The PDK used here is IHP SG13G2 with a modified .lib file: the timing, capacitance and power values were changed, while the .lef, .gds and wire RC files are unchanged. All results below are for the modified .lib, and differ from what the original PDK gives.

File: src/rtl/wb_flash_arbiter.sv
// wb_flash_arbiter: two-master Wishbone arbiter for the shared QSPI flash slave.
module wb_flash_arbiter #(
  parameter int AW        = 24,
  parameter int DW        = 32,
  parameter int MAX_BURST = 16
) (
  input  logic            wb_clk_i,
  input  logic            wb_reset_i,
  input  logic [AW-1:0]   m0_adr_i,
  input  logic [DW-1:0]   m0_dat_i,
  output logic [DW-1:0]   m0_dat_o,
  input  logic            m0_we_i,
  input  logic [DW/8-1:0] m0_sel_i,
  input  logic            m0_stb_i,
  input  logic            m0_cyc_i,
  output logic            m0_ack_o,
  input  logic [AW-1:0]   m1_adr_i,
  input  logic [DW-1:0]   m1_dat_i,
  output logic [DW-1:0]   m1_dat_o,
  input  logic            m1_we_i,
  input  logic [DW/8-1:0] m1_sel_i,
  input  logic            m1_stb_i,
  input  logic            m1_cyc_i,
  output logic            m1_ack_o,
  output logic [AW-1:0]   s_adr_o,
  output logic [DW-1:0]   s_dat_o,
  output logic            s_we_o,
  output logic [DW/8-1:0] s_sel_o,
  output logic            s_cyc_o,
  output logic            s_stb_o,
  input  logic [DW-1:0]   s_dat_i,
  input  logic            s_ack_i,
  output logic [1:0]      grant_o
);
  typedef enum logic [1:0] {IDLE, GRANT0, GRANT1, HANDOVER} state_t;
  localparam int BW = $clog2(MAX_BURST + 1);
  state_t state_q, state_d;
  logic [BW-1:0] burst_q, burst_d, burst_inc;
  logic last_q, last_d;
  logic req0, req1, g0, g1, lim, pick1;
  assign req0 = m0_cyc_i & m0_stb_i;
  assign req1 = m1_cyc_i & m1_stb_i;
  assign g0 = state_q == GRANT0;
  assign g1 = state_q == GRANT1;
  assign grant_o = {g1, g0};
  assign lim = burst_q >= BW'(MAX_BURST - 1);
  assign burst_inc = (burst_q == BW'(MAX_BURST)) ? burst_q : burst_q + BW'(1);
  // last_q set means m1 was granted most recently, so m0 wins a tie
  assign pick1 = req1 & (!req0 | !last_q);
  assign m0_dat_o = s_dat_i;
  assign m1_dat_o = s_dat_i;
  assign m0_ack_o = s_ack_i & g0;
  assign m1_ack_o = s_ack_i & g1;
  assign s_adr_o = g1 ? m1_adr_i : m0_adr_i;
  assign s_dat_o = g1 ? m1_dat_i : m0_dat_i;
  assign s_we_o  = g1 ? m1_we_i : m0_we_i;
  assign s_sel_o = g1 ? m1_sel_i : m0_sel_i;
  assign s_cyc_o = g0 ? m0_cyc_i : g1 ? m1_cyc_i : 1'b0;
  assign s_stb_o = g0 ? m0_stb_i : g1 ? m1_stb_i : 1'b0;
  always_comb begin
    state_d = state_q;
    burst_d = burst_q;
    last_d  = last_q;
    case (state_q)
      IDLE: if (req0 | req1) begin
        state_d = pick1 ? GRANT1 : GRANT0;
        burst_d = '0;
        last_d  = pick1;
      end
      GRANT0: begin
        burst_d = s_ack_i ? burst_inc : burst_q;
        state_d = !m0_cyc_i ? IDLE : (s_ack_i & lim & req1) ? HANDOVER : GRANT0;
      end
      GRANT1: begin
        burst_d = s_ack_i ? burst_inc : burst_q;
        state_d = !m1_cyc_i ? IDLE : (s_ack_i & lim & req0) ? HANDOVER : GRANT1;
      end
      HANDOVER: if (last_q ? req0 : req1) begin
        state_d = last_q ? GRANT0 : GRANT1;
        burst_d = '0;
        last_d  = !last_q;
      end else state_d = IDLE;
      default: state_d = IDLE;
    endcase
  end
  always_ff @(posedge wb_clk_i) begin
    if (wb_reset_i) begin
      state_q <= IDLE;
      burst_q <= '0;
      last_q  <= 1'b1;
    end else begin
      state_q <= state_d;
      burst_q <= burst_d;
      last_q  <= last_d;
    end
  end
endmodule
File: config.mk
export PLATFORM = ihp-sg13g2
export DESIGN_NAME = wb_flash_arbiter
export DESIGN_NICKNAME = d
export VERILOG_FILES = /design/src/rtl/wb_flash_arbiter.sv
export SDC_FILE = /design/constraint.sdc
export NUM_CORES = 1
export LEC_CHECK = 0
export BUFFER_PORTS_ARGS = -buffer_cell sg13g2_buf_1
export CORE_MARGIN = 20
export CORE_UTILIZATION = 34
export CTS_CLUSTER_SIZE = 6
export DETAILED_ROUTE_END_ITERATION = 8
export LIB_FILES = /design/modified/sg13g2_stdcell_typ_1p20V_25C.lib
export PLACE_DENSITY = 0.93
export SLEW_MARGIN = 0
export SYNTH_ARGS = -nofsm -noshare
export SYNTH_HDL_FRONTEND = slang
export SYNTH_SLANG_ARGS = --single-unit
File: constraint.sdc
create_clock -name wb_clk_i -period 3.15 [get_ports wb_clk_i]
set_input_delay 0.63 -clock wb_clk_i [delete_from_list [all_inputs] [get_ports wb_clk_i]]
set_output_delay 0.63 -clock wb_clk_i [all_outputs]
set_load 0.02 [all_outputs]
File: ihp-sg13g2_excerpts/config.mk
# Some lines of ihp-sg13g2/config.mk
# A value set with ?= is a default, which the design's own settings replace.
export DONT_USE_CELLS += \
sg13g2_lgcp_1 \
sg13g2_sighold \
sg13g2_slgcp_1 \
sg13g2_dfrbp_2
export IO_PLACER_V ?= Metal2
export IO_PLACER_H ?= Metal3
export MIN_ROUTING_LAYER    ?= Metal2
export MAX_ROUTING_LAYER    ?= Metal5
File: ihp-sg13g2_excerpts/tech.lef
# Some lines of ihp-sg13g2/lef/sg13g2_tech.lef
LAYER Metal2
  TYPE ROUTING ;
  DIRECTION VERTICAL ;
  PITCH 0.48 ;
  WIDTH 0.20 ;
END Metal2
LAYER Metal3
  TYPE ROUTING ;
  DIRECTION HORIZONTAL ;
  PITCH 0.42 ;
  WIDTH 0.20 ;
END Metal3
LAYER Metal4
  TYPE ROUTING ;
  DIRECTION VERTICAL ;
  PITCH 0.48 ;
  WIDTH 0.20 ;
END Metal4
LAYER Metal5
  TYPE ROUTING ;
  DIRECTION HORIZONTAL ;
  PITCH 0.42 ;
  WIDTH 0.20 ;
END Metal5
# Some lines of ihp-sg13g2/lef/sg13g2_stdcell.lef
SITE CoreSite
  CLASS CORE ;
  SIZE 0.48 BY 3.78 ;
END CoreSite
File: ihp-sg13g2_excerpts/setRC.tcl
# Some lines of ihp-sg13g2/setRC.tcl
# kohm/um and pF/um, for estimates until the routed wires are extracted.
set_layer_rc -layer Metal2 -resistance 2.53519E-03 -capacitance 1.69121E-04
set_layer_rc -layer Metal3 -resistance 1.54329E-03 -capacitance 1.82832E-04
set_layer_rc -layer Metal4 -resistance 6.31424E-04 -capacitance 1.66454E-04
set_layer_rc -layer Metal5 -resistance 6.84051E-04 -capacitance 8.57431E-05
set_wire_rc -signal -resistance 2.07259E-03 -capacitance 1.73072E-04
set_wire_rc -clock -resistance 2.48603E-03 -capacitance 1.44812E-04
File: ihp-sg13g2_excerpts/modified/cells.lib
/* Modified .lib (not the original IHP SG13G2 values) */
/* Excerpt of the modified library that the flow read. It holds, for a selection of cell families,
   the type with the most total area after synthesis (run 1). Some cells of the worst setup path
   after synthesis (run 1) are included. Some of that path's arcs have their delay table, with only
   the index points near the path's slews and loads. Where several tables fit an arc's edges, the
   slowest sets its delay; tables that set no delay on this path are left out. Further tables are
   examples, with their first few index points only. Everything else is left out. */
/* /design/modified/sg13g2_stdcell_typ_1p20V_25C.lib (modified) */
library (sg13g2_stdcell_typ_1p20V_25C) {
  delay_model : table_lookup;
  capacitive_load_unit (1,pf);
  leakage_power_unit : "1pW";
  time_unit : "1ns";
  voltage_unit : "1V";
  input_threshold_pct_fall : 50;
  input_threshold_pct_rise : 50;
  nom_voltage : 1.2;
  output_threshold_pct_fall : 50;
  output_threshold_pct_rise : 50;
  slew_lower_threshold_pct_fall : 20;
  slew_lower_threshold_pct_rise : 20;
  slew_upper_threshold_pct_fall : 80;
  slew_upper_threshold_pct_rise : 80;
  power_lut_template (POWER_7x7ds1) {
    variable_1 : input_transition_time;
    variable_2 : total_output_net_capacitance;
  }
  lu_table_template (TIMING_DELAY_7x7ds1) {
    variable_1 : input_net_transition;
    variable_2 : total_output_net_capacitance;
  }
  power_lut_template (passive_POWER_7x1ds1) {
    variable_1 : input_transition_time;
  }
  cell (sg13g2_a21oi_1) {
    area : 9.072;
    cell_leakage_power : 178.584;
    pin (Y) {
      direction : "output";
      function : "!((A1*A2)+B1)";
      timing () {
        related_pin : "A1";
        timing_sense : negative_unate;
        timing_type : combinational;
        cell_rise (TIMING_DELAY_7x7ds1) {
          index_1 ("0.0186, 0.0966");
          index_2 ("0.001, 0.0234");
          values ( \
            "0.0562922, 0.214444", \
            "0.0871774, 0.253394" \
          );
        }
      }
    }
    pin (A1) {
      direction : "input";
      capacitance : 0.0029235;
    }
    pin (A2) {
      direction : "input";
      capacitance : 0.00295801;
    }
    pin (B1) {
      direction : "input";
      capacitance : 0.00279194;
    }
  }
  cell (sg13g2_and2_1) {
    area : 9.072;
    cell_leakage_power : 187.15;
    pin (X) {
      direction : "output";
      function : "(A*B)";
      timing () {
        related_pin : "A";
        timing_sense : positive_unate;
        timing_type : combinational;
        cell_rise (TIMING_DELAY_7x7ds1) {
          index_1 ("0.0186, 0.0966");
          index_2 ("0.001, 0.0234, 0.039");
          values ( \
            "0.0855238, 0.174256, 0.230633", \
            "0.127048, 0.217036, 0.273315" \
          );
        }
      }
    }
    pin (A) {
      direction : "input";
      capacitance : 0.00292394;
    }
    pin (B) {
      direction : "input";
      capacitance : 0.00291654;
    }
  }
  cell (sg13g2_buf_1) {
    area : 7.2576;
    cell_leakage_power : 240.491;
    pin (X) {
      direction : "output";
      function : "A";
      internal_power () {
        related_pin : "A";
        rise_power (POWER_7x7ds1) {
          index_1 ("0.0186, 0.0966, 0.174");
          index_2 ("0.001, 0.0234");
          values ( \
            "0.00422867, 0.00453207", \
            "0.00402786, 0.00427654", \
            "0.00405597, 0.0042384" \
          );
        }
      }
    }
    pin (A) {
      direction : "input";
      capacitance : 0.00228602;
    }
  }
  cell (sg13g2_buf_16) {
    area : 45.36;
    pin (X) {
      direction : "output";
      function : "A";
      timing () {
        related_pin : "A";
        timing_sense : positive_unate;
        timing_type : combinational;
        cell_rise (TIMING_DELAY_7x7ds1) {
          index_1 ("0.0966, 0.174");
          index_2 ("0.001, 0.3744, 0.624");
          values ( \
            "0.112332, 0.202531, 0.255293", \
            "0.141631, 0.23425, 0.286777" \
          );
        }
      }
    }
    pin (A) {
      direction : "input";
      capacitance : 0.0172204;
    }
  }
  cell (sg13g2_buf_2) {
    area : 9.072;
    pin (X) {
      direction : "output";
      function : "A";
      timing () {
        related_pin : "A";
        timing_sense : positive_unate;
        timing_type : combinational;
        cell_rise (TIMING_DELAY_7x7ds1) {
          index_1 ("0.0186, 0.0966, 0.174");
          index_2 ("0.0468, 0.078");
          values ( \
            "0.151442, 0.20396", \
            "0.197668, 0.250128", \
            "0.228515, 0.281056" \
          );
        }
      }
    }
    pin (A) {
      direction : "input";
      capacitance : 0.00264545;
    }
  }
  cell (sg13g2_buf_8) {
    area : 23.5872;
    pin (X) {
      direction : "output";
      function : "A";
      timing () {
        related_pin : "A";
        timing_sense : positive_unate;
        timing_type : combinational;
        cell_rise (TIMING_DELAY_7x7ds1) {
          index_1 ("0.0186, 0.0966");
          index_2 ("0.001, 0.1872");
          values ( \
            "0.0670445, 0.154453", \
            "0.112414, 0.201234" \
          );
        }
      }
    }
    pin (A) {
      direction : "input";
      capacitance : 0.00865144;
    }
  }
  cell (sg13g2_dfrbpq_1) {
    area : 48.9888;
    cell_leakage_power : 857.667;
    pin (Q) {
      direction : "output";
      function : "IQ";
      timing () {
        related_pin : "CLK";
        timing_sense : non_unate;
        timing_type : rising_edge;
        cell_rise (TIMING_DELAY_7x7ds1) {
          index_1 ("0.0186, 0.0966");
          index_2 ("0.001, 0.0234");
          values ( \
            "0.236031, 0.33455", \
            "0.292763, 0.39215" \
          );
        }
      }
    }
    pin (CLK) {
      direction : "input";
      capacitance : 0.00340671;
      internal_power () {
        rise_power (passive_POWER_7x1ds1) {
          index_1 ("0.0186, 0.0966");
          values ( \
            "0.0106049, 0.0102341" \
          );
        }
      }
    }
    pin (D) {
      direction : "input";
      capacitance : 0.00174613;
    }
    pin (RESET_B) {
      direction : "input";
      capacitance : 0.00625659;
    }
    ff (IQ,IQN) {
      clear : "RESET_B'";
      clocked_on : "CLK";
      next_state : "D";
    }
  }
  cell (sg13g2_inv_1) {
    area : 5.4432;
    cell_leakage_power : 76.8639;
    pin (Y) {
      direction : "output";
      function : "!(A)";
      timing () {
        related_pin : "A";
        timing_sense : negative_unate;
        timing_type : combinational;
        cell_rise (TIMING_DELAY_7x7ds1) {
          index_1 ("0.0186, 0.0966, 0.174");
          index_2 ("0.001, 0.0234, 0.039");
          values ( \
            "0.0283793, 0.117158, 0.176829", \
            "0.0549701, 0.175783, 0.237832", \
            "0.0682538, 0.222221, 0.291507" \
          );
        }
      }
    }
    pin (A) {
      direction : "input";
      capacitance : 0.00389973;
    }
  }
  cell (sg13g2_mux2_1) {
    area : 18.144;
    cell_leakage_power : 401.533;
    pin (X) {
      direction : "output";
      function : "(!S*A0)+(S*A1)";
      timing () {
        related_pin : "S";
        timing_sense : negative_unate;
        timing_type : combinational;
        when : "(A0 * !A1)";
        cell_fall (TIMING_DELAY_7x7ds1) {
          index_1 ("0.0966, 0.174");
          index_2 ("0.001, 0.0234");
          values ( \
            "0.201231, 0.278456", \
            "0.226121, 0.303209" \
          );
        }
      }
      internal_power () {
        related_pin : "S";
        rise_power (POWER_7x7ds1) {
          index_1 ("0.0186, 0.0966, 0.174");
          index_2 ("0.001, 0.0234, 0.039");
          values ( \
            "0.00671681, 0.00699845, 0.0070188", \
            "0.00664922, 0.00691658, 0.0069598", \
            "0.00662613, 0.0068411, 0.00688668" \
          );
        }
      }
    }
    pin (A0) {
      direction : "input";
      capacitance : 0.00261372;
    }
    pin (A1) {
      direction : "input";
      capacitance : 0.00271153;
    }
    pin (S) {
      direction : "input";
      capacitance : 0.00474729;
    }
  }
  cell (sg13g2_nand2_1) {
    area : 7.2576;
    cell_leakage_power : 143.805;
    pin (Y) {
      direction : "output";
      function : "!(A*B)";
    }
    pin (A) {
      direction : "input";
      capacitance : 0.00337654;
    }
    pin (B) {
      direction : "input";
      capacitance : 0.0034844;
    }
  }
  cell (sg13g2_nand2b_2) {
    area : 14.5152;
    pin (Y) {
      direction : "output";
      function : "!(!A_N*B)";
      timing () {
        related_pin : "A_N";
        timing_sense : positive_unate;
        timing_type : combinational;
        cell_rise (TIMING_DELAY_7x7ds1) {
          index_1 ("0.0186, 0.0966");
          index_2 ("0.001, 0.0468");
          values ( \
            "0.0692584, 0.138955", \
            "0.10946, 0.179797" \
          );
        }
      }
    }
    pin (A_N) {
      direction : "input";
      capacitance : 0.00257363;
    }
    pin (B) {
      direction : "input";
      capacitance : 0.00657032;
    }
  }
  cell (sg13g2_nor2_1) {
    area : 7.2576;
    cell_leakage_power : 105.313;
    pin (Y) {
      direction : "output";
      function : "!(A+B)";
      timing () {
        related_pin : "A";
        timing_sense : negative_unate;
        timing_type : combinational;
        cell_rise (TIMING_DELAY_7x7ds1) {
          index_1 ("0.0186, 0.0966");
          index_2 ("0.001, 0.0234, 0.039");
          values ( \
            "0.0629219, 0.259375, 0.394044", \
            "0.0984159, 0.30606, 0.441182" \
          );
        }
      }
    }
    pin (A) {
      direction : "input";
      capacitance : 0.0040137;
    }
    pin (B) {
      direction : "input";
      capacitance : 0.00385316;
    }
  }
  cell (sg13g2_o21ai_1) {
    area : 9.072;
    cell_leakage_power : 231.751;
    pin (Y) {
      direction : "output";
      function : "!((A1+A2)*B1)";
      timing () {
        related_pin : "A1";
        timing_sense : negative_unate;
        timing_type : combinational;
        cell_rise (TIMING_DELAY_7x7ds1) {
          index_1 ("0.0186, 0.0966");
          index_2 ("0.001, 0.0234, 0.039");
          values ( \
            "0.062831, 0.210209, 0.311125", \
            "0.0896274, 0.24067, 0.341852" \
          );
        }
      }
    }
    pin (A1) {
      direction : "input";
      capacitance : 0.00387728;
    }
    pin (A2) {
      direction : "input";
      capacitance : 0.00384169;
    }
    pin (B1) {
      direction : "input";
      capacitance : 0.00369107;
    }
  }
  cell (sg13g2_or4_1) {
    area : 14.5152;
    cell_leakage_power : 146.449;
    pin (X) {
      direction : "output";
      function : "(A+B+C+D)";
      timing () {
        related_pin : "A";
        timing_sense : positive_unate;
        timing_type : combinational;
        cell_rise (TIMING_DELAY_7x7ds1) {
          index_1 ("0.0186, 0.0966, 0.174");
          index_2 ("0.001, 0.0234, 0.039");
          values ( \
            "0.0574175, 0.116612, 0.15417", \
            "0.0940355, 0.1531, 0.19067", \
            "0.119339, 0.179454, 0.216887" \
          );
        }
      }
    }
    pin (A) {
      direction : "input";
      capacitance : 0.00331245;
    }
    pin (B) {
      direction : "input";
      capacitance : 0.00319635;
    }
    pin (C) {
      direction : "input";
      capacitance : 0.00315442;
    }
    pin (D) {
      direction : "input";
      capacitance : 0.00304933;
    }
  }
  cell (sg13g2_tiehi) {
    area : 7.2576;
    cell_leakage_power : 93.4864;
    pin (L_HI) {
      direction : "output";
      function : "1";
    }
  }
  cell (sg13g2_xnor2_1) {
    area : 14.5152;
    cell_leakage_power : 426.54;
    pin (Y) {
      direction : "output";
      function : "!(A^B)";
      timing () {
        related_pin : "A";
        timing_sense : non_unate;
        timing_type : combinational;
        cell_rise (TIMING_DELAY_7x7ds1) {
          index_1 ("0.0186, 0.0966, 0.174");
          index_2 ("0.001, 0.0234, 0.039");
          values ( \
            "0.0473246, 0.162181, 0.240422", \
            "0.0712859, 0.190167, 0.268725", \
            "0.0861711, 0.214339, 0.293575" \
          );
        }
      }
    }
    pin (A) {
      direction : "input";
      capacitance : 0.00787051;
    }
    pin (B) {
      direction : "input";
      capacitance : 0.00712363;
    }
  }
}
(results with the modified .lib)
# [Use of the excerpt's cells after synthesis (run 1)]
[synth_cell_usage] lib_cell="mux2_1" n=61 area_um2=1106.8
[synth_cell_usage] lib_cell="buf_1" n=66 area_um2=479.0
[synth_cell_usage] lib_cell="dfrbpq_1" n=8 area_um2=391.9
[synth_cell_usage] lib_cell="buf_16" n=2 area_um2=90.7
[synth_cell_usage] lib_cell="a21oi_1" n=8 area_um2=72.6
[synth_cell_usage] lib_cell="nand2_1" n=8 area_um2=58.1
[synth_cell_usage] lib_cell="buf_2" n=6 area_um2=54.4
[synth_cell_usage] lib_cell="o21ai_1" n=5 area_um2=45.4
[synth_cell_usage] lib_cell="nor2_1" n=6 area_um2=43.5
[synth_cell_usage] lib_cell="inv_1" n=7 area_um2=38.1
[synth_cell_usage] lib_cell="and2_1" n=4 area_um2=36.3
[synth_cell_usage] lib_cell="xnor2_1" n=2 area_um2=29.0
[synth_cell_usage] lib_cell="buf_8" n=1 area_um2=23.6
[synth_cell_usage] lib_cell="nand2b_2" n=1 area_um2=14.5
[synth_cell_usage] lib_cell="or4_1" n=1 area_um2=14.5
[synth_cell_usage] lib_cell="tiehi" n=1 area_um2=7.3
[synth_cell_usage] lib_cell="types not in the excerpt (17)" n=33 area_um2=364.5
[synth_cell_usage] lib_cell="all cells" n=220 area_um2=2870.2

# [Worst setup path after synthesis (run 1), arc by arc]
# OpenSTA, ideal clock, no wires.
[synth_path_start] path_type="register -> output" launch_clk_at_ns=0.0000
[synth_arcs] lib_cell="dfrbpq_1" pins="CLK->Q" edges="rise->rise" input_transition_ns=0.0000 fanout=1 output_load_pF=0.0175 arc_delay_ns=0.2950 out_arrival_ns=0.2950
[synth_arcs] lib_cell="buf_16" pins="A->X" edges="rise->rise" input_transition_ns=0.1216 fanout=8 output_load_pF=0.0352 arc_delay_ns=0.1301 out_arrival_ns=0.4251
[synth_arcs] lib_cell="nand2b_2" pins="A_N->Y" edges="rise->rise" input_transition_ns=0.0330 fanout=1 output_load_pF=0.0088 arc_delay_ns=0.0886 out_arrival_ns=0.5137
[synth_arcs] lib_cell="buf_8" pins="A->X" edges="rise->rise" input_transition_ns=0.0370 fanout=10 output_load_pF=0.0376 arc_delay_ns=0.0950 out_arrival_ns=0.6086
[synth_arcs] lib_cell="buf_2" pins="A->X" edges="rise->rise" input_transition_ns=0.0394 fanout=10 output_load_pF=0.0479 arc_delay_ns=0.1656 out_arrival_ns=0.7742
[synth_arcs] lib_cell="mux2_1" pins="S->X" edges="rise->fall" input_transition_ns=0.1277 fanout=1 output_load_pF=0.0200 arc_delay_ns=0.2767 out_arrival_ns=1.0510
[synth_path_end] arrival_ns=1.0510 required_time_ns=2.5200 slack_ns=1.4690

(results with the modified .lib)
==> results of run 1 <==
==> final cells by class <==
| type | count | area, um^2 | area share, % |
|---|---|---|---|
| clock buffers | 3 | 43.55 | 1.147 |
| inverters | 8 | 45.36 | 1.194 |
| multi-input cells | 127 | 1764 | 46.44 |
| flip-flops and latches | 8 | 391.9 | 10.32 |
| tie cells | 8 | 58.06 | 1.529 |
| repair buffers | 206 | 1495 | 39.37 |
==> through the flow <==
step	area (um^2)	cells
final	3798	360
after global routing	3798	360
after CTS	3798	360
after detailed placement	3754	357
after global placement	3754	357
after floorplan	2921	227
==> layer usage <==
layer	wire length, um	up-vias	track usage, %
Metal4	722	2	0.9719
Metal2	5311	916	20.41
Metal1	-	970	-
Metal3	6191	100	15.12
Metal5	33	-	0.08244
==> cells by family (layout without fill, tap and decap cells) <==
kind of cell           after synthesis  after routing  share of synthesized area (%)
buffers and inverters               84            217                          24.65
multiplexers                        61             61                          38.56
AND/OR/NAND/NOR                     40             40                          12.96
AO/OA/AOI/OAI                       24             24                          8.908
flip-flops                           8              8                          13.65
XOR/XNOR                             2              2                          1.011
other                                1              8                         0.2529
==> final timing paths <==
kind            endpoint  cells after the start  slack, ns
max          s_adr_o[11]                      5       0.68
min               last_q                      2       0.54
max reg2reg   burst_q[2]                      6       1.24
min reg2reg       last_q                      2       0.54
==> synth_stat cells, drive strengths merged <==
master | count | area, um^2
a21o | 4 | 50.80
nand3b | 1 | 12.70
inv | 8 | 45.36
tiehi | 1 | 7.258
nand3 | 6 | 54.43
mux2 | 61 | 1107
or2 | 1 | 9.072
a221oi | 2 | 29.03
nor3 | 1 | 9.072
a22oi | 4 | 43.39
nand2b | 4 | 41.73
xnor2 | 2 | 29.03
nand2 | 8 | 58.06
a21oi | 9 | 87.09
o21ai | 5 | 45.36
or4 | 1 | 14.52
nand4 | 3 | 32.66
and2 | 5 | 47.17
nor2 | 7 | 54.43
nor2b | 1 | 12.70
buf | 76 | 662.3
and3 | 2 | 25.40
dfrbpq | 8 | 391.9
==> flip-flops by register name (all words and copies together) (netlist names) <==
name	count
burst_q	5
state_q	2
last_q	1
==> tightest hold or removal path, stage by stage (launching register included) <==
cell and delay, ns:
dfrbpq_1 0.34, o21ai_1 0.07, nand2b_1 0.07
==> power groups by stage <==
stage	Combinational, uW	Sequential [uW]	Clock (uW)
2_1_floorplan	146	142	0
5_1_grt	184	143	59.2
3_3_place_gp	165	144	0
4_1_cts	172	142	54.2
6_report	171	143	54.7
3_5_place_dp	171	144	0
==> summary.md, run 1 <==
| Metric | Value |
|---|---|
| First-pass GRT wire length | 16470 um |
| Chip width | 131.9 um |
| Endpoints failing setup | 0 |
| Clk pwr share | 14.8% |
| RSZ-0062 raised after global routing | no |
| CP max FO | 8 |
| Root buffer cell | buf_4 |
| Layout area overhead | 32.30% |
| Setup TNS | 0 ns |
| # diodes | 0 |
| Seq pwr share | 38.7% |
| Vias/cell | 5.522 |
| Core Box Area | 7971 um^2 |
| Min-delay src | last_q |
| TritonCTS buffer count | 3 |
| Setup slack at placement | 0.9029 ns |
| Fin Clk Skew | 0.008975 ns |
| Slowest cell on crit path | dfrbpq_1 |
| Final Cycle Share | 78.47% |
| CP arrival | 1.84 ns |
| P_leak | 0.4693 uW |
| CP max stage delay | 0.46 ns |
| P_int | 229.6 uW |
| Iteration count of the initial detailed-routing pass | 4 |
| Most frequent CP cell | buf_1 |
| Delay-heaviest family, CP | buffers and inverters |
| Core Util, Final | 47.64% |
| Clock sinks | 8 |
| Post-synth cell types | 33 |
| Comb power frac | 46.5% |
| Starting density of the core | 36.01% |
| Die area | 17390 um^2 |
| Die Y-Extent | 131.9 um |
| Critical Path Sink Type | output port |
| Tap cells | 0 |
| CTS H-tree depth | 1 |
| Slew Limit Fails | 0 |
| PortBufs | 195 |
| Switch share | 37.63% |
| Final Worst Setup Slack | 0.6781 ns |
| Rows | 23 |
| Seq/Total Area, Yosys | 13.65% |
| Initial antenna violation count | 0 |
| Most common library cell in the layout ignoring fill and taps | buf_1 |
| Share of cells above drive strength 1 | 2.778% |
| Register bit total from synthesis | 8 |
| Least-Margin Pin Slew | 0.5346 ns |
| Max VDD drop | 0.5137 mV |
| Min Tclk post-route | 2.472 ns |
| Worst hold path class | reg2reg |
| Reg-to-Reg Start | state_q[1] |
| Post-detail-place hpwl | 11430 um |
| Largest net degree at the start of global routing | 9 |
| Pwr/cell area | 97.13 nW/um^2 |
| Startpoint Class | flop |
| Slew margin rel. | 78.68% |
| Routed Antenna Nets | 0 |
| Skew-Pair Late Insertion Delay | 0.21 ns |
| Post-Synthesis Cell Area | 2870 um^2 |
| Vias in the first global route | 1858 |
| Synthesis warning total | 1 |
| Worst-path cell chain | nand2b_2 -> buf_1 -> buf_1 -> mux2_1 -> buf_1 |
| Final Hold Fails | 0 |
| WL final | 12260 um |
| Vias | 1988 |
| CP bufs+invs | 3 |
| Maximum clock insertion buffer count | 2 |
| Synth Area per Inst | 13.05 um^2 |
| WL per Instance | 34.05 um |
| Maximum clock frequency | 0.4045 GHz |
| Critical Path RT | 2.52 ns |
| Crit path kind | reg2out |
| Most frequent cells in the layout | buf_1 (206), mux2_1 (61) |
| Fillcell total | 483 |
| Hold Buf Count CTS | 0 |
| Max-Cap Viols | 0 |
| Final Wtd Congestion | 0.6904 |
| Gr usage total | 8.967% |
| Max-fanout violation count | 0 |
| Clk slew on worst S/H paths | 0.05 ns |
| Starting DRC count in detailed routing | 135 |
| Tot Pwr | 368.8 uW |
| TritonCTS clock tree | done |
| Nets@finish | 523 |
| Smallest hold slack | 0.5394 ns |
| Net Sw Power | 138.8 uW |
| Remaining Overflow, GRT | 0 |
| Worst Setup SP | state_q[0] |
| Setup Fix Bufs, Post-CTS | 0 |
| Syn Inst Count | 220 |
| Post-CTS resize count | 0 |
| Boundary Pins | 292 |
| Remaining DRCs | 0 |
| Status | complete, no violations |
Power figures use the tool's default switching activity.
==> run 2, diff against run 1 <==
--- a/config.mk
+++ b/config.mk
@@ -7,11 +7,11 @@
 export LEC_CHECK = 0
 export BUFFER_PORTS_ARGS = -buffer_cell sg13g2_buf_1
 export CORE_MARGIN = 20
-export CORE_UTILIZATION = 34
+export CORE_UTILIZATION = 29
 export CTS_CLUSTER_SIZE = 6
 export DETAILED_ROUTE_END_ITERATION = 8
 export LIB_FILES = /design/modified/sg13g2_stdcell_typ_1p20V_25C.lib
-export PLACE_DENSITY = 0.93
+export PLACE_DENSITY = 0.84
 export SLEW_MARGIN = 0
 export SYNTH_ARGS = -nofsm -noshare
 export SYNTH_HDL_FRONTEND = slang
==> constraint.sdc (replaced) <==
create_clock -name wb_clk_i -period 2.1 [get_ports wb_clk_i]
set_input_delay 0.42 -clock wb_clk_i [delete_from_list [all_inputs] [get_ports wb_clk_i]]
set_output_delay 0.42 -clock wb_clk_i [all_outputs]
set_load 0.02 [all_outputs]
(results with the modified .lib)
==> run 2 against run 1 <==
  * Total power rose by 50%
  * Final cell count rose by 1.4%
  * Clock skew fell by 0.0067 ns
  * First-iteration DRC count fell by 14%
  * Critical path depth rose by 1
  * Flip-flop and latch count did not move
  * Clock power rose by 50%
  * Critical endpoint is now s_adr_o[14]
  * Sequential power rose by 50%
==> summary.md, run 2 (synthesis results as in run 1) <==
| Metric | Value |
|---|---|
| Status | complete, no violations |
| Maximum clock insertion buffer count | 2 (unchanged) |
| Share of cells above drive strength 1 | 3.836% (+1.1 points) |
| Tap cells | 0 (unchanged) |
| Clk slew on worst S/H paths | 0.05 ns (about the same) |
| Largest register FFs | 5 (unchanged) |
| Fin Clk Skew | 0.002227 ns (-0.006748 ns) |
| P_leak | 0.5990 uW (+28%) |
| Rows | 25 (+8.7%) |
| Setup TNS | 0 ns (unchanged) |
| Delay-heaviest family, CP | buffers and inverters |
| Nets@finish | 528 (+0.96%) |
| Biggest regs | burst_q (5), state_q (2), last_q (1) |
| Worst-path cell chain | nand2b_2 -> buf_2 -> buf_1 -> buf_2 -> mux2_1 -> buf_1 |
| Least-Margin Pin Slew | 0.4630 ns (-0.07154 ns) |
| CP arrival | 1.57 ns (-0.27 ns) |
| Slowest cell on crit path | dfrbpq_2 |
| CP bufs+invs | 4 (+1) |
| Final non-filler cell area | 3841 um^2 (+1.1%) |
| Layout area overhead | 33.82% |
| Final Cycle Share | 94.75% |
| Post-detail-place hpwl | 10720 um (-6.2%) |
| Max VDD drop | 1.553 mV (+200%) |
| Skew-Pair Late Insertion Delay | 0.20 ns (about the same) |
| TritonCTS clock tree | done |
| Most frequent cells in the layout | buf_1 (208), mux2_1 (61), nand2_1 (8), a21oi_1 (8), tiehi (8) |
| Top reg by flops | burst_q |
| Starting density of the core | 30.72% (-5.3 points) |
| Clock sinks | 8 (unchanged) |
| Area after DPL | 3792 um^2 (+1.0%) |
| Core Util, Final | 41.11% (-6.5 points) |
| Die area | 19460 um^2 (+12%) |
| Starting DRC count in detailed routing | 116 (-14%) |
| Critical Path RT | 1.68 ns (-0.84 ns) |
| CTS H-tree depth | 1 (unchanged) |
| Boundary Pins | 292 (unchanged) |
| Core Box Area | 9344 um^2 (+17%) |
| PortBufs | 195 (unchanged) |
| Most common library cell in the layout ignoring fill and taps | buf_1 |
| Min Tclk post-route | 1.990 ns |
| Routed Antenna Nets | 0 (unchanged) |
| TritonCTS buffer count | 3 (unchanged) |
| Vias in the first global route | 1984 (+6.8%) |
| Die Y-Extent | 139.5 um (+5.8%) |
| # diodes | 0 (unchanged) |
| CP max stage delay | 0.37 ns (-0.09 ns) |
| Remaining Overflow, GRT | 0 (unchanged) |
| Slew Limit Fails | 0 (unchanged) |
| Critical Path Sink Type | output port |
| Final Hold Fails | 0 (unchanged) |
| Endpoints failing setup | 0 (unchanged) |
| Slew margin rel. | 81.53% (+2.9 points) |
| WL per Instance | 31.53 um (-7.4%) |
| Worst hold path class | in2reg |
| Startpoint Class | flop |
| Gr usage total | 7.595% (-1.4 points) |
| CP max FO | 8 (unchanged) |
| Pwr/cell area | 144.2 nW/um^2 (+48%) |
| Largest net degree at the start of global routing | 9 (unchanged) |
| Iteration count of the initial detailed-routing pass | 4 (unchanged) |
| Vias/cell | 5.293 (-4.1%) |
| Remaining DRCs | 0 (unchanged) |
| Fillcell total | 603 (+25%) |
| Initial antenna violation count | 0 (unchanged) |
| Crit path kind | reg2out |
| Max-fanout violation count | 0 (unchanged) |
| Root buffer cell | buf_4 |
| Final Wtd Congestion | 0.6738 (-2.4%) |
| Setup Fix Bufs, Post-CTS | 0 (unchanged) |
| RSZ-0062 raised after global routing | no |
| First-pass GRT wire length | 16020 um (-2.7%) |
| Maximum clock frequency | 0.5026 GHz |
| Chip width | 139.5 um (+5.8%) |
| Vias | 1932 (-2.8%) |
| WL final | 11510 um (-6.1%) |
| Max-Cap Viols | 0 (unchanged) |
==> run 2: cell count changes in the layout (fill, tap and decap cells not counted), sizes merged <==
cell  delta
buf      +5
==> run 2: per-layer routing <==
layer   wire [um]  vias up  global-route usage (%)
Metal5          0        -                       0
Metal2       5261      888                   17.74
Metal3       5754       64                   12.83
Metal4        491        0                  0.4316
Metal1          -      980                       -
==> run 2: path summary, 6_finish.rpt <==
kind,startpoint,end,slack [ns],depth (start not counted)
hold / removal,wb_reset_i,burst_q[4],0.48,2
setup reg to reg,state_q[1],burst_q[0],0.44,6
hold reg to reg,last_q,last_q,0.52,2
setup / recovery,state_q[0],s_adr_o[14],0.11,6
==> run 2: what timing repair did <==
action	CTS	global route
hold buffers	0	0
resized for setup	2	1
pin swaps	0	0
endpoints found under the setup margin	24	17
==> run 2: final cells by class <==
cell class | instances | area (um^2) | share of cell area (%)
multi-input combinational | 127 | 1764 | 45.91
timing repair buffer | 211 | 1537 | 40.01
sequential | 8 | 393.7 | 10.25
tie | 8 | 58.06 | 1.512
inverter | 8 | 45.36 | 1.181
clock buffer | 3 | 43.55 | 1.134
==> run 2: power by group <==
| group | switching, uW | internal (uW) |
|---|---|---|
| clock | 42.5 | 38.8 |
| sequential | 9.38 | 206 |
| combinational | 155 | 102 |
| total | 207 | 346 |
==> run 2: metrics by stage <==
step                cells  worst slack, ns  hold WS, ns  total power, uW
floorplan             227           0.6290       0.4447            432.1
global placement      361           0.2583       0.4837            464.9
detailed placement    362          0.09839       0.4929            473.3
CTS                   365          0.04244       0.4713            554.9
global route          365          0.02570       0.4792            583.4
finish                365           0.1102       0.4803            554.0
==> run 3, diff against run 2 <==
--- a/config.mk
+++ b/config.mk
@@ -6,12 +6,14 @@
 export NUM_CORES = 1
 export LEC_CHECK = 0
 export BUFFER_PORTS_ARGS = -buffer_cell sg13g2_buf_1
+export CELL_PAD_IN_SITES_DETAIL_PLACEMENT = 0
+export CELL_PAD_IN_SITES_GLOBAL_PLACEMENT = 2
 export CORE_MARGIN = 20
-export CORE_UTILIZATION = 29
+export CORE_UTILIZATION = 12
 export CTS_CLUSTER_SIZE = 6
 export DETAILED_ROUTE_END_ITERATION = 8
 export LIB_FILES = /design/modified/sg13g2_stdcell_typ_1p20V_25C.lib
-export PLACE_DENSITY = 0.84
+export PLACE_DENSITY = 0.81
 export SLEW_MARGIN = 0
 export SYNTH_ARGS = -nofsm -noshare
 export SYNTH_HDL_FRONTEND = slang
==> constraint.sdc (replaced) <==
create_clock -name wb_clk_i -period 1.7 [get_ports wb_clk_i]
set_input_delay 0.34 -clock wb_clk_i [delete_from_list [all_inputs] [get_ports wb_clk_i]]
set_output_delay 0.34 -clock wb_clk_i [all_outputs]
set_load 0.02 [all_outputs]
(results with the modified .lib)
==> run 3 against run 2 <==
  * Worst setup slack got worse by 0.030 ns
  * Routed wire length is 0.37% higher
  * Total power grew 36%
  * Sequential power increased by 22%
  * Design area rose by 3.9%
  * Largest power group unchanged
==> summary.md, run 3 (synthesis results as in run 1) <==
| Metric | Value |
|---|---|
| Max-fanout violation count | 0 (unchanged) |
| Remaining Overflow, GRT | 0 (unchanged) |
| Nets@finish | 538 (+1.9%) |
| Vias/cell | 5.131 (-3.1%) |
| Post-detail-place hpwl | 10730 um (about the same) |
| R2r worst-path depth | 8 (+2) |
| # diodes | 0 (unchanged) |
| PortBufs | 195 (unchanged) |
| Final Worst Setup Slack | 0.08031 ns (-0.02991 ns) |
| Final Cycle Share | 95.28% |
| Share of cells above drive strength 1 | 6.400% (+2.6 points) |
| Skew-Pair Late Insertion Delay | 0.15 ns (-0.05 ns) |
| Rows | 40 (+60%) |
| Fin Clk Skew | 0.002248 ns (+0.00002133 ns) |
| Tap cells | 0 (unchanged) |
| Status | complete, no violations |
| Worst hold path class | in2reg |
| Final Wtd Congestion | 0.6486 (-3.7%) |
| Most frequent cells in the layout | buf_1 (209), mux2_1 (61) |
| Critical Path Sink Type | output port |
| Reg-to-Reg Start | state_q[0] |
| Startpoint Class | flop |
| Setup TNS | 0 ns (unchanged) |
| Biggest regs | burst_q (5), state_q (2), last_q (1) |
| Die Y-Extent | 194.7 um (+40%) |
| Max-Cap Viols | 0 (unchanged) |
| Min Tclk post-route | 1.620 ns |
| Vias | 1924 (-0.41%) |
| Die area | 37890 um^2 (+95%) |
| P_leak | 1.981 uW (+230%) |
| Iteration count of the initial detailed-routing pass | 4 (unchanged) |
| Maximum clock frequency | 0.6174 GHz |
| Remaining DRCs | 0 (unchanged) |
| Final Hold Fails | 0 (unchanged) |
| Largest register FFs | 5 (unchanged) |
| Most common library cell in the layout ignoring fill and taps | buf_1 |
| Endpoints failing setup | 0 (unchanged) |
| Clk slew on worst S/H paths | 0.03 ns (-0.02 ns) |
| Fillcell total | 1721 (+190%) |
| Min-delay src | wb_reset_i |
| Hold path depth | 2 (unchanged) |
| Initial antenna violation count | 0 (unchanged) |
| CTS H-tree depth | 1 (unchanged) |
| Footprint of the multi-input gates | 1764 um^2 (unchanged) |
| Top reg by flops | burst_q |
| Tot Pwr | 752.2 uW (+36%) |
| First-pass GRT wire length | 16300 um (+1.7%) |
| TritonCTS clock tree | done |
| Core Util, Final | 17.13% (-24 points) |
| Clock sinks | 8 (unchanged) |
| Worst Setup SP | state_q[1] |
| Slew margin rel. | 91.05% (+9.5 points) |
| TritonCTS buffer count | 3 (unchanged) |
| Least-Margin Pin Slew | 0.2245 ns (-0.2386 ns) |
| Core Box Area | 23300 um^2 (+150%) |
| Pwr/cell area | 188.5 nW/um^2 (+31%) |
| Vias in the first global route | 2066 (+4.1%) |
| CP max FO | 8 (unchanged) |
| Slew Limit Fails | 0 (unchanged) |
| Crit path kind | reg2out |
| WL final | 11550 um (+0.37%) |
| Max VDD drop | 1.498 mV (-3.5%) |
| Boundary Pins | 292 (unchanged) |
| Layout area overhead | 39.00% |
| Routed Antenna Nets | 0 (unchanged) |
| Starting density of the core | 12.32% (-18 points) |
| Setup slack at placement | 0.04544 ns (-0.05294 ns) |
| Root buffer cell | buf_8 |
| RSZ-0062 raised after global routing | no |
| Register area | 395.5 um^2 (+0.46%) |
| Starting DRC count in detailed routing | 56 (-52%) |
| WL per Instance | 30.80 um (-2.3%) |
| Largest net degree at the start of global routing | 9 (unchanged) |
| Gr usage total | 3.841% (-3.8 points) |
| Hold Buf Count CTS | 0 (unchanged) |
| CP arrival | 1.28 ns (-0.29 ns) |
| Smallest hold slack | 0.4709 ns (-0.009442 ns) |
| Chip width | 194.7 um (+40%) |
| Critical Path RT | 1.36 ns (-0.32 ns) |
| Maximum clock insertion buffer count | 2 (unchanged) |
## run 3: final cells by class
type / count / area share [%]
Tie cell: 8 / 1.455
Multi-Input combinational cell: 127 / 44.20
Timing Repair Buffer: 221 / 41.52
Clock buffer: 3 / 1.774
Sequential cell: 8 / 9.914
Inverter: 8 / 1.137
## run 3: timing repair
item	4_1_cts	5_1_grt
setup buffers	2	3
endpoints found under the setup margin	57	5
resized for setup	4	3
## run 3: path summary, 6_finish.rpt
path              slack, ns           to
setup / recovery       0.08  s_dat_o[28]
setup reg to reg       0.11   burst_q[2]
hold reg to reg        0.50       last_q
hold / removal         0.47   burst_q[4]
## run 3: report_power, final
group	switching [uW]	internal [uW]	total [uW]
registers	7.91	256	263
logic	197	134	331
clock network	60.0	96.0	158
total	265	485	752
## run 3: worst max-delay path, stage by stage (launching register included)
cell and delay [ns]:
dfrbpq_2 0.34, nand2b_2 0.13, buf_8 0.14, buf_2 0.15, mux2_1 0.20, buf_1 0.17
## run 3: through the flow
stage / std cells / instance area (um^2)
finish: 375 / 3990
detailed placement: 367 / 3863
CTS: 372 / 3963
global placement: 367 / 3863
floorplan: 227 / 2921
global route: 375 / 3990
## run 3: routing by layer
metal   routed length [um]  global-route usage, %
Metal2                5555                  8.572
Metal3                5819                  6.769
Metal4                 175                 0.2210
Metal5                   0                      0
